[src/rtl/mips_muldiv_seq.sv]
// Multi-cycle MULTU/DIVU sequencer owning the architectural HI/LO registers.
// Radix-2 shift-add multiply and restoring divide, one iteration per clock.
module mips_muldiv_seq #(
    parameter int         WIDTH    = 32,
    parameter logic [3:0] OP_MULTU = 4'd3,
    parameter logic [3:0] OP_DIVU  = 4'd4
) (
    input  logic             clk,
    input  logic             rst,
    input  logic             start,
    input  logic [3:0]       AluOP,
    input  logic [WIDTH-1:0] X,
    input  logic [WIDTH-1:0] Y,
    input  logic             mthi_we,
    input  logic             mtlo_we,
    input  logic [WIDTH-1:0] wdata,
    output logic             busy,
    output logic             done,
    output logic [WIDTH-1:0] HI,
    output logic [WIDTH-1:0] LO
);

    typedef enum logic [1:0] {
        S_IDLE = 2'd0,
        S_MUL  = 2'd1,
        S_DIV  = 2'd2,
        S_DONE = 2'd3
    } state_t;

    localparam int CW = (WIDTH > 1) ? $clog2(WIDTH) : 1;

    state_t           state_q, state_d;
    logic [CW-1:0]    cnt_q, cnt_d;
    logic [WIDTH:0]   acc_q, acc_d;
    logic [WIDTH-1:0] q_q, q_d;
    logic [WIDTH-1:0] y_q, y_d;
    logic [WIDTH-1:0] hi_q, hi_d;
    logic [WIDTH-1:0] lo_q, lo_d;

    logic [WIDTH:0]   mul_sum;
    logic [WIDTH:0]   mul_p;
    logic [WIDTH-1:0] mul_q;
    logic [WIDTH:0]   div_r;
    logic [WIDTH:0]   div_t;
    logic [WIDTH:0]   div_acc;
    logic [WIDTH-1:0] div_q;
    logic             last;
    logic             launch;

    always_comb begin
        // acc_q holds P during multiply and R during divide
        mul_sum = acc_q + (q_q[0] ? {1'b0, y_q} : {(WIDTH+1){1'b0}});
        mul_p   = {1'b0, mul_sum[WIDTH:1]};
        mul_q   = {mul_sum[0], q_q[WIDTH-1:1]};
        div_r   = {acc_q[WIDTH-1:0], q_q[WIDTH-1]};
        div_t   = div_r - {1'b0, y_q};
        div_acc = div_t[WIDTH] ? div_r : div_t;
        div_q   = {q_q[WIDTH-2:0], ~div_t[WIDTH]};
        last    = (cnt_q == CW'(WIDTH-1));
        launch  = start && ((AluOP == OP_MULTU) || (AluOP == OP_DIVU));

        state_d = state_q;
        cnt_d   = cnt_q;
        acc_d   = acc_q;
        q_d     = q_q;
        y_d     = y_q;
        hi_d    = hi_q;
        lo_d    = lo_q;

        case (state_q)
            S_IDLE: begin
                if (launch) begin
                    acc_d   = '0;
                    q_d     = X;
                    y_d     = Y;
                    cnt_d   = '0;
                    state_d = (AluOP == OP_MULTU) ? S_MUL : S_DIV;
                end else begin
                    if (mthi_we) hi_d = wdata;
                    if (mtlo_we) lo_d = wdata;
                end
            end
            S_MUL: begin
                acc_d = mul_p;
                q_d   = mul_q;
                cnt_d = cnt_q + CW'(1);
                if (last) begin
                    hi_d    = mul_p[WIDTH-1:0];
                    lo_d    = mul_q;
                    state_d = S_DONE;
                end
            end
            S_DIV: begin
                acc_d = div_acc;
                q_d   = div_q;
                cnt_d = cnt_q + CW'(1);
                if (last) begin
                    hi_d    = div_acc[WIDTH-1:0];
                    lo_d    = div_q;
                    state_d = S_DONE;
                end
            end
            S_DONE: begin
                if (mthi_we) hi_d = wdata;
                if (mtlo_we) lo_d = wdata;
                state_d = S_IDLE;
            end
            default: state_d = S_IDLE;
        endcase
    end

    always_ff @(posedge clk) begin
        if (rst) begin
            state_q <= S_IDLE;
            cnt_q   <= '0;
            acc_q   <= '0;
            q_q     <= '0;
            y_q     <= '0;
            hi_q    <= '0;
            lo_q    <= '0;
        end else begin
            state_q <= state_d;
            cnt_q   <= cnt_d;
            acc_q   <= acc_d;
            q_q     <= q_d;
            y_q     <= y_d;
            hi_q    <= hi_d;
            lo_q    <= lo_d;
        end
    end

    assign busy = (state_q == S_MUL) || (state_q == S_DIV);
    assign done = (state_q == S_DONE);
    assign HI   = hi_q;
    assign LO   = lo_q;

endmodule

[config.mk]
export PLATFORM = asap7
export DESIGN_NAME = mips_muldiv_seq
export DESIGN_NICKNAME = d
export VERILOG_FILES = /design/src/rtl/mips_muldiv_seq.sv
export SDC_FILE = /design/constraint.sdc
export NUM_CORES = 1
export LEC_CHECK = 0
export ABC_AREA = 1
export BUFFER_PORTS_ARGS = -buffer_cell BUFx2_ASAP7_75t_R
export CAP_MARGIN = 25
export CORE_MARGIN = 2.5
export CORE_UTILIZATION = 45
export CORNER = WC
export CTS_CLUSTER_DIAMETER = 30
export DETAILED_ROUTE_END_ITERATION = 10
export PLACE_DENSITY = 0.65
export SLEW_MARGIN = 10
export SYNTH_ARGS = -nofsm -noshare
export SYNTH_HDL_FRONTEND = slang
export SYNTH_SLANG_ARGS = --single-unit
[constraint.sdc]
# times in ps, capacitances in fF
create_clock -name clk -period 690 [get_ports clk]
set_input_delay 138 -clock clk [delete_from_list [all_inputs] [get_ports clk]]
set_output_delay 138 -clock clk [all_outputs]
set_load 2 [all_outputs]
Word-level counts from Yosys, hierarchy flattened
Index checks and enable logic that the tools add are counted.

operators by class
  muxes and demuxes = 22
  reduce and logical (&&, ||, !) cells = 12
  bitwise gates (word level) = 1
  equality and inequality tests = 11
  add/sub/neg operators = 3

operators by type and width
  cell                                                   number
  2-to-1 mux 32 bit                                      10
  one-hot mux 32 bit (4 select lines)                    2
  one-hot mux 33 bit (3 select lines)                    1
  one-hot mux 32 bit (3 select lines)                    1
  2-to-1 mux 33 bit                                      2
  adder 33 x 32 -> 33 bit                                1
  subtractor 33 x 32 -> 33 bit                           1
  one-hot mux 5 bit (2 select lines)                     1
  inequality test 2 bit, second input constant           4
  AND reduction 2 bit                                    4
  2-to-1 mux 2 bit                                       3
  one-hot mux 2 bit (3 select lines)                     1
  adder 5 x 1 -> 5 bit, second input constant            1
  == test 5 bit, second input constant                   1
  2-to-1 mux 5 bit                                       1
  == test 2 bit, second input constant                   2
  == test 4 x 2 -> 1 bit, second input constant          1
  == test 4 x 3 -> 1 bit, second input constant          1
  AND reduction 3 bit                                    1
  nonzero test 3 bit                                     1
  == test 2 x 1 -> 1 bit, second input constant          1
  logical NOT 2 bit                                      1
  logical OR 1 bit                                       2
  inequality test 2 x 1 -> 1 bit, second input constant  1
  other kinds (4)                                        4

storage, ports and cells
  input port bits = 105
  output and inout bits = 66
  flip-flop bits (word level) = 168

Longest topological paths before layout
Gate-level depths: netlist of run 1.

  depth after elaboration = 5
  depth in mapped cells = 16
  mapped depth without buffers = 15

Least setup slack after synthesis of run 1
OpenSTA, ideal clock, no wires.

  path kind = reg2reg
  from = register q_q[31]
  to = register hi_q[1] (netlist: HI[1])
  cell stages (with the launch flop) = 17
  buffers on the path = 1
  required time = 660.0 ps
  arrival time = 573.8 ps
  library setup time = 30.0 ps
  period minus slack after synthesis = 603.8 ps
  setup slack = 86.2 ps
  cells stage by stage = DFFHQNx1 INVx1 NOR2x1 FAx1 INVx1 NOR2x1 OAI21x1 OAI21x1 NAND2x1 AOI21x1 OAI21x1 NAND2x2 INVx3 BUFx6f NAND2x1 AOI21x1 AOI21x1

between the ends
  longest elaborated chain between the ends = 4

RTL lines
  element                              line  source
  from (decl)                          35    logic [WIDTH-1:0] q_q, q_d;
  from (signal assigned)               125   q_q <= q_d;
  subtractor 33 x 32 -> 33 bit         56    div_t = div_r - {1'b0, y_q};
  2-to-1 mux 33 bit                    57    div_acc = div_t[WIDTH] ? div_r : div_t;
  2-to-1 mux 32 bit                    97    if (last) begin
  one-hot mux 32 bit (4 select lines)  70    case (state_q)
  to (signal assigned)                 127   hi_q <= hi_d;
  to (decl)                            37    logic [WIDTH-1:0] hi_q, hi_d;

Every way passes these cells. The select of a mux whose other input is x is not followed.
A chain may end at the register's enable or synchronous reset.

Final worst setup path of run 1
  from = register q_q[0]
  to = register acc_q[24]

between the ends
  longest elaborated chain between the ends = 3

RTL lines
  element                              line  source
  2-to-1 mux 32 bit                    52    mul_sum = acc_q + (q_q[0] ? {1'b0, y_q} : {(WIDTH+1){1'b0}});
  adder 33 x 32 -> 33 bit              52
  one-hot mux 33 bit (3 select lines)  70
  to (signal assigned)                 116   acc_q <= '0;
  to (signal assigned)                 124   acc_q <= acc_d;
  to (decl)                            34    logic [WIDTH:0] acc_q, acc_d;

Every way passes these cells.

==> results of run 1 <==
==> path summary, 6_finish.rpt <==
path	cells past startpoint	end	startpoint	slack, ps
setup / recovery	14	acc_q[24]	q_q[0]	17
hold / removal	2	y_q[17]	Y[17]	50
setup reg to reg	14	acc_q[24]	q_q[0]	17
hold reg to reg	2	HI[23]	HI[23]	98
==> synth_stat cells <==
master	n	area [sq um]
NOR2x2	10	1.46
BUFx3	28	2.45
OAI22x1	3	0.437
MAJx2	2	0.262
NAND2x2	7	1.02
BUFx4f	3	0.350
OA21x2	197	20.1
INVx4	1	0.0875
AO21x1	162	14.2
INVx2	9	0.525
INVx1	320	14.0
DFFHQNx1	168	49.0
BUFx12f	1	0.262
OA211x2	14	1.63
NAND2x1	220	19.2
INVx3	1	0.0729
AO32x1	1	0.117
XOR2x2	73	11.7
XNOR2x1	5	0.875
XNOR2x2	22	3.53
AO22x1	30	3.94
AOI211x1	1	0.175
NOR2x1	202	17.7
OAI21x1	137	16.0
AOI21x1	287	33.5
OR4x1	1	0.102
BUFx6f	6	0.875
OR2x2	1	0.0875
AOI22x1	3	0.437
FAx1	2	0.408
NOR3x1	9	1.44
AND3x1	17	1.49
AND2x2	37	3.24
OR3x1	11	0.962
BUFx2	95	6.93
NAND3x1	14	2.25
==> worst max-delay path, delay by kind of cell, from the launching register on <==
family / cells / cell delay, ps
AO/OA/AOI/OAI: 9 / 283
buffers and inverters: 4 / 190
flip-flops: 1 / 115
AND/OR/NAND/NOR: 1 / 36
==> cell type report <==
class | count | area [sq um] | share of cell area
Clock inverter | 9 | 1.28 | 0.00512
Inverter | 331 | 14.8 | 0.0592
Multi-Input combinational cell | 1468 | 156 | 0.623
Clock buffer | 23 | 6.88 | 0.0275
Tap cell | 166 | 4.84 | 0.0193
Timing Repair Buffer | 232 | 17.5 | 0.0698
Sequential cell | 168 | 49.0 | 0.196
==> layer usage <==
metal	up-vias	track usage	wire, um
M1	7016	-	-
M5	0	0.0326	278
M4	174	0.0272	608
M6	0	0	0
M7	-	0	0
M3	1040	0.203	3110
M2	9972	0.222	2410
==> cells in the final DEF, fill, tap and decap left out, types with 2 or more instances in the layout <==
master,netlist,layout
AND2x2,37,37
AND3x1,17,17
AO21x1,162,162
AO22x1,30,30
AOI21x1,287,287
AOI22x1,3,3
BUFx16f,0,16
BUFx2,95,216
BUFx24,0,3
BUFx3,28,11
BUFx5,0,3
BUFx6f,6,4
CKINVDCx5p33,0,2
DFFHQNx1,168,167
FAx1,2,2
INVx1,320,315
INVx2,9,11
INVx3,1,5
INVx4,1,3
INVx5,0,3
MAJx2,2,2
NAND2x1,220,220
NAND2x2,7,7
NAND3x1,14,14
NOR2x1,202,202
NOR2x2,10,10
NOR3x1,9,9
OA211x2,14,14
OA21x2,197,197
OAI21x1,137,137
OAI22x1,3,3
OR3x1,11,11
XNOR2x1,5,5
XNOR2x2,22,22
XOR2x2,73,73
==> registers in the layout, summed over array words and instances (netlist names) <==
name,count
acc_q,33
HI,32
LO,32
q_q,32
y_q,32
cnt_q,5
state_q,2
==> metrics by stage <==
stage                     setup slack (ps)  cells
after floorplan                       86.2   2100
after global placement                48.5   2365
after detailed placement              37.7   2365
after CTS                             39.3   2397
after global routing                 0.718   2397
final                                 17.4   2397
==> kinds of logic after synthesis <==
logic type	after synthesis
buffers and inverters	464
adder cells (fa/ha/maj)	4
AO/OA/AOI/OAI	835
AND/OR/NAND/NOR	529
flip-flops	168
XOR/XNOR	100
==> summary.txt, run 1 <==
FMAX = 1.49 GHz
Worst-path cell chain = BUFx6f, INVx2, BUFx2, AOI21x1, OAI21x1, AOI21x1, OAI21x1, AO21x1, NAND2x1, INVx1, OAI21x1, AOI21x1, AOI21x1, AOI21x1
GRT Overall Usage = 0.0999
Fin crit share = 0.975
Routed via count = 18200
Crit end category = register
Num rows = 83
Area growth from synthesis to layout = 8.59%
Clk Latency, worst-skew pair = 124 ps
Clock Pin Slew Worst Setup and Hold Paths = 21 ps
Final wirelength = 6400 um
Max Cap Violations = 0
DP HPWL = 5260 um
Initial Util = 0.456
Pin count of the biggest net entering global routing = 94
Post-Synthesis Cells = 2100
Net Count, Synth = 2207
Chip height = 27.6 um
Final setup TNS = 0 ps
CTS root buf = BUFx8
Final Critical Period = 673 ps
# port buffers = 170
Post-placement cell area = 242 sq um
Post-Syn Area per Cell = 0.110 sq um
Max-slew headroom = 0.0930
Top Ports = 171
Crit path largest cell delay = 115 ps
Post-cts resize count = 0
Status = completed
Compound-Gate Fraction of Synth Area = 0.392
RSZ-0062 raised after global routing = no
Max Slew Vio Count = 0
Final hold vios = 0
WL/cell = 2.67 um
GP Congestion = 0.619
Setup bufs post-CTS = 0
Fin util = 0.495
Die area = 764 sq um
Area of the mapped netlist = 231 sq um
Vias per std cell = 7.59
Slowest CP cell = DFFHQNx3
DR pass1 iterations = 4
ANT nets after route = 0
Core ar. = 506 sq um
Diode count = 0
Hold Slack = 50.4 ps
Htree depth = 4
Final setup fails = 0
Post-synthesis simple-gate area fraction = 0.212
Adder-cell share of the synthesized area = 0.00291
# hold bufs at CTS = 0
Number of global-route vias before repair = 16300
CTS Buf Count = 17
First-pass GRT wire length = 9520 um
YS warnings = 1
Crit path required time = 784 ps
Critical path type = reg2reg
Chip width = 27.6 um
Grt total ovfl = 0
Worst Setup Start Kind = register
Worst slew pin tran = 290 ps
CP dominant cell by count = AOI21x1
FF+latch count, synth = 168
Skew final = 15.3 ps
# fillers = 2739
Residual DRC = 0
Worst min-delay path category = in2reg
CP max FO = 20
CTS tree = done
Post-synthesis xor/xnor area fraction = 0.0698
Final #Nets = 2325
DRT iter0 DRCs = 187
Unique masters post-synth = 36
WP data arrival = 766 ps
Sequential area share after synthesis = 0.212
Main combinational cell family by area after synthesis = compound AO/OA/AOI/OAI gates
Clock sink count = 168
Final Instance Area = 251 sq um
Share of layout cells above drive strength 1 = 0.289
Clk buf depth = 2
Power of run 1 is not shown: default switching activity piles up to over one toggle a cycle in this logic, so the estimate is an artifact.
==> run 2: changes to the inputs <==
--- a/config.mk
+++ b/config.mk
@@ -6,14 +6,13 @@
 export NUM_CORES = 1
 export LEC_CHECK = 0
 export ABC_AREA = 1
-export BUFFER_PORTS_ARGS = -buffer_cell BUFx2_ASAP7_75t_R
 export CAP_MARGIN = 25
 export CORE_MARGIN = 2.5
 export CORE_UTILIZATION = 45
 export CORNER = WC
 export CTS_CLUSTER_DIAMETER = 30
 export DETAILED_ROUTE_END_ITERATION = 10
-export PLACE_DENSITY = 0.65
+export DONT_BUFFER_PORTS = 1
 export SLEW_MARGIN = 10
 export SYNTH_ARGS = -nofsm -noshare
 export SYNTH_HDL_FRONTEND = slang
==> run 2 against run 1 <==
Utilization decreased by 2.2 points. Critical path depth increased by 1. Clock skew increased by 4.2 ps. Hold slack got worse by 29 ps. Non-clock buffer count decreased by 163. Global-route usage decreased by 0.15 points. Fmax increased by 1.2%. Sequential share of layout area increased by 0.92 points. Via count decreased by 4.9%. Cell count decreased by 6.8%. Largest cell class unchanged. Highest routed layer unchanged.
==> summary.txt, run 2 (synthesis gave the netlist of run 1 again) <==
Status = completed
Critical path type = reg2reg
# fillers = 2674 (-2.4%)
CTS Buf Count = 17 (unchanged)
Top Ports = 171 (unchanged)
Skew final = 19.5 ps (+4.19 ps)
Grt total ovfl = 0 (unchanged)
Fin cells = 2234 (-6.8%)
GP Congestion = 0.608 (-1.8%)
Final hold vios = 0 (unchanged)
Min-Delay Startpoint = Y[17]
Clock sink count = 168 (unchanged)
Chip height = 27.6 um (unchanged)
RSZ-0062 raised after global routing = no
Most frequent cells in the layout = INVx1 (315), AOI21x1 (287), NAND2x1 (220), NOR2x1 (202), OA21x2 (197)
DP HPWL = 5190 um (-1.4%)
Worst Setup Start Kind = register
ANT nets after route = 0 (unchanged)
M4 Routed Length = 581 um (-4.4%)
CTS root buf = BUFx8
Final wirelength = 6350 um (-0.83%)
Pin count of the biggest net entering global routing = 70 (-26%)
Initial Util = 0.456 (unchanged)
Num rows = 83 (unchanged)
# hold bufs at CTS = 0 (unchanged)
Biggest register = acc_q
DR pass1 iterations = 5 (+1)
Final Critical Period = 664 ps (-8.29 ps)
Residual DRC = 0 (unchanged)
Max FFs per register = 33 (unchanged)
Fin crit share = 0.963 (-0.0120)
Worst slew pin tran = 247 ps (-43.6 ps)
FMAX = 1.51 GHz (+1.2%)
R2R Path Start = q_q[0]
Clk buf depth = 2 (unchanged)
Crit end category = register
WP data arrival = 758 ps (-8 ps)
Max Slew Vio Count = 0 (unchanged)
Placed cells = 2197 (-7.1%)
PnR worst setup slack = 25.6 ps (+8.29 ps)
Crit path required time = 784 ps (about the same)
Dpl ws = 18.3 ps (-19.3 ps)
Number of global-route vias before repair = 15400 (-5.7%)
Core ar. = 506 sq um (unchanged)
Hold Path Stages = 1 (-1)
Worst min-delay path category = in2reg
Vias per std cell = 7.75 (+2.0%)
Die area = 764 sq um (unchanged)
Reg2reg end = acc_q[29]
Final setup TNS = 0 ps (unchanged)
Worst Hold Endpoint = y_q[17]
FF-to-FF path depth = 15 (+1)
WL/cell = 2.84 um (+6.4%)
Final setup fails = 0 (unchanged)
Area growth from synthesis to layout = 3.73%
# port buffers = 0 (-100%)
CP max FO = 8 (-60%)
Chip width = 27.6 um (unchanged)
GRT Overall Usage = 0.0984 (-0.00146)
Htree depth = 4 (unchanged)
DRT iter0 DRCs = 245 (+31%)
DR WL M3 = 3100 um (-0.42%)
Routed via count = 17300 (-4.9%)
Clock Pin Slew Worst Setup and Hold Paths = 25 ps (+4 ps)
Worst reg2reg setup slack = 26 ps (+8 ps)
First-pass GRT wire length = 9330 um (-2.0%)
Fin util = 0.473 (-0.0222)
Max-slew headroom = 0.229 (+0.136)
Final #Nets = 2162 (-7.0%)
Share of layout cells above drive strength 1 = 0.233 (-0.0561)
Clk Latency, worst-skew pair = 126 ps (+2 ps)
Diode count = 0 (unchanged)
Commonest non-fill, non-tap cell in the layout = INVx1
Max Cap Violations = 0 (unchanged)
CTS tree = done
M2 WL = 2420 um (+0.37%)
[run 2: cell count changes in the layout (fill, tap and decap cells not counted), sizes merged]
cell	previous run	this run
BUF	255	89
CKINVDC	2	5
[run 2: final cells by class]
type	instances	area [sq um]	share of cell area
multi-input cells	1468	156	0.653
flip-flops and latches	168	49.0	0.205
inverters	331	14.9	0.0621
clock buffers	20	6.07	0.0253
repair buffers	69	5.90	0.0247
well taps	166	4.84	0.0202
clock inverters	12	2.45	0.0102
[run 2: metrics by stage]
stage | hold slack [ps] | cell area (sq um)
2_1_floorplan | 95.1 | 231
3_3_place_gp | 97.6 | 230
3_5_place_dp | 98.0 | 230
4_1_cts | 22.2 | 239
5_1_grt | 12.8 | 239
6_report | 21.2 | 239
[run 2: worst max-delay path by stage]
stage,startpoint,endpoint,slack [ps],cells after the start
detailed placement,q_q[0],HI[28],18,14
global placement,q_q[0],acc_q[28],25,14
floorplan,q_q[31],HI[1],86,16
global route,q_q[0],HI[29],0.6,15
CTS,q_q[0],acc_q[28],15,14
finish,q_q[0],acc_q[29],26,15
[run 2: metal layers]
| metal | GRT usage | share of wire | up-vias |
|---|---|---|---|
| M1 | - | - | 6689 |
| M4 | 0.0314 | 0.091 | 161 |
| M5 | 0.0269 | 0.040 | 0 |
| M6 | 0 | 0 | 0 |
| M2 | 0.218 | 0.38 | 9555 |
| M7 | 0 | 0 | - |
| M3 | 0.200 | 0.49 | 901 |
[run 2: what timing repair did]
action | 4_1_cts | 5_1_grt
setup endpoints to repair | 0 | 20
setup buffers | 0 | 5
resized for setup | 0 | 1
[run 2: worst max-delay path, stage by stage, from the launching register on]
cell,delay [ps]
DFFHQNx3,131
BUFx3,45
NOR2x1,19
NAND2x1,24
INVx1,27
FAx1,32
INVx1,39
AOI211x1,49
NOR3x1,46
OAI21x1,37
AOI21x1,50
AOI21x1,32
AND2x2,38
NOR2x1,19
NOR2x1,30
AOI21x1,21
Power of run 2 is left out for the same reason.
==> run 3: changes to the inputs <==
--- a/config.mk
+++ b/config.mk
@@ -13,6 +13,7 @@
 export CTS_CLUSTER_DIAMETER = 30
 export DETAILED_ROUTE_END_ITERATION = 10
 export DONT_BUFFER_PORTS = 1
+export RECOVER_POWER = 100
 export SLEW_MARGIN = 10
 export SYNTH_ARGS = -nofsm -noshare
 export SYNTH_HDL_FRONTEND = slang
==> run 3 against run 2 <==
Cell count stayed put. First-iteration DRC count is 4.9% lower. Via count is 0.34% higher.
==> summary.txt, run 3 (synthesis gave the netlist of run 1 again) <==
Status = completed
Commonest non-fill, non-tap cell in the layout = INVx1
GRT Overall Usage = 0.0984 (unchanged)
Biggest register = acc_q
Htree depth = 4 (unchanged)
Worst min-delay path category = in2reg
Slowest CP cell = DFFHQNx3
WL/cell = 2.84 um (about the same)
# fillers = 2677 (+0.11%)
Final Critical Period = 667 ps (+2.35 ps)
Crit path largest cell delay = 131 ps (about the same)
CP delay by family, top = compound AO/OA/AOI/OAI gates
Area growth from synthesis to layout = 3.67% (about the same)
Die area = 764 sq um (unchanged)
Routed via count = 17400 (+0.34%)
Vias per std cell = 7.77 (+0.34%)
Skew final = 19.4 ps (-0.0297 ps)
Share of layout cells above drive strength 1 = 0.232 (-0.000484)
Area of the multi-input gates = 156 sq um (about the same)
Clk buf depth = 2 (unchanged)
Chip width = 27.6 um (unchanged)
Core ar. = 506 sq um (unchanged)
Max Cap Violations = 0 (unchanged)
DP HPWL = 5190 um (unchanged)
Num rows = 83 (unchanged)
Top Ports = 171 (unchanged)
Diode count = 0 (unchanged)
FMAX = 1.50 GHz (-0.35%)
ANT nets after route = 0 (unchanged)
GP Congestion = 0.608 (unchanged)
Clock Pin Slew Worst Setup and Hold Paths = 25 ps (about the same)
Final setup fails = 0 (unchanged)
First-pass GRT wire length = 9330 um (unchanged)
CTS Buf Count = 17 (unchanged)
CTS root buf = BUFx8
Pin count of the biggest net entering global routing = 70 (unchanged)
DRT iter0 DRCs = 233 (-4.9%)
Final setup TNS = 0 ps (unchanged)
# port buffers = 0 (unchanged)
Final wirelength = 6350 um (about the same)
Crit end category = register
Chip height = 27.6 um (unchanged)
Fin crit share = 0.966 (+0.00340)
Crit path required time = 784 ps (about the same)
Residual DRC = 0 (unchanged)
CTS tree = done
Initial Util = 0.456 (unchanged)
Worst Setup Start Kind = register
Clock sink count = 168 (unchanged)
FF/Latch Area = 49.0 sq um (unchanged)
# hold bufs at CTS = 0 (unchanged)
Most frequent cells in the layout = INVx1 (315), AOI21x1 (287), NAND2x1 (220), NOR2x1 (203), OA21x2 (197)
CP max FO = 8 (unchanged)
Max-slew headroom = 0.0292 (-0.200)
Worst-path cell chain = BUFx3, NOR2x1, NAND2x1, INVx1, FAx1, INVx1, AOI211x1, NOR3x1, OAI21x1, AOI21x1, AOI21x1, AND2x2, NOR2x1, NOR2x1, AOI21x1
Clk Latency, worst-skew pair = 126 ps (about the same)
Grt total ovfl = 0 (unchanged)
WP data arrival = 760 ps (+2 ps)
Max FFs per register = 33 (unchanged)
DR pass1 iterations = 6 (+1)
Number of global-route vias before repair = 15400 (unchanged)
RSZ-0062 raised after global routing = no
Final #Nets = 2162 (unchanged)
Critical path type = reg2reg
Worst slew pin tran = 311 ps (+64.0 ps)
Max Slew Vio Count = 0 (unchanged)
Final hold vios = 0 (unchanged)
Worst path buffer plus inverter count = 3 (unchanged)
-- run 3: cell types whose count changed in the layout (fill, tap and decap cells not counted) --
cell / previous run / this run
BUFx2: 51 / 52
BUFx6f: 8 / 7
NOR2x1: 202 / 203
NOR2x2: 10 / 9
-- run 3: final timing paths --
check,startpoint,endpoint,slack (ps),cells after the start
setup reg to reg,q_q[0],acc_q[29],23,15
setup / recovery,q_q[0],acc_q[29],23,15
hold / removal,Y[17],y_q[17],21,1
hold reg to reg,HI[11],HI[11],99,2
-- run 3: final cells by class --
cell class,instances,share of cell area
flip-flops and latches,168,0.205
well taps,166,0.0202
clock inverters,12,0.0102
inverters,331,0.0621
clock buffers,20,0.0254
repair buffers,69,0.0244
multi-input cells,1468,0.653
-- run 3: what timing repair did --
action / 4_1_cts / 5_1_grt
resized for setup: 0 / 1
setup buffers: 0 / 5
endpoints found under the setup margin: 0 / 20
-- run 3: through the flow --
stage / instances / cell area [sq um] / util / hold WS, ps / setup WS [ps]
2_1_floorplan: 2100 / 231 / - / 95.1 / 86.2
3_3_place_gp: 2197 / 230 / 0.456 / 97.6 / 24.8
3_5_place_dp: 2197 / 230 / 0.456 / 98.0 / 18.3
4_1_cts: 2229 / 239 / 0.472 / 22.2 / 14.5
5_1_grt: 2234 / 239 / 0.473 / 12.8 / 0.594
6_report: 2234 / 239 / 0.473 / 21.3 / 23.3
-- run 3: routing by layer --
| metal | global-route usage | wire length, um | up-vias | part of all wire |
|---|---|---|---|---|
| M7 | 0 | 0 | - | 0 |
| M6 | 0 | 0 | 0 | 0 |
| M5 | 0.0269 | 258 | 0 | 0.041 |
| M2 | 0.218 | 2420 | 9589 | 0.38 |
| M3 | 0.200 | 3090 | 925 | 0.49 |
| M1 | - | - | 6689 | - |
| M4 | 0.0314 | 584 | 162 | 0.092 |
Power of run 3 is left out for the same reason.
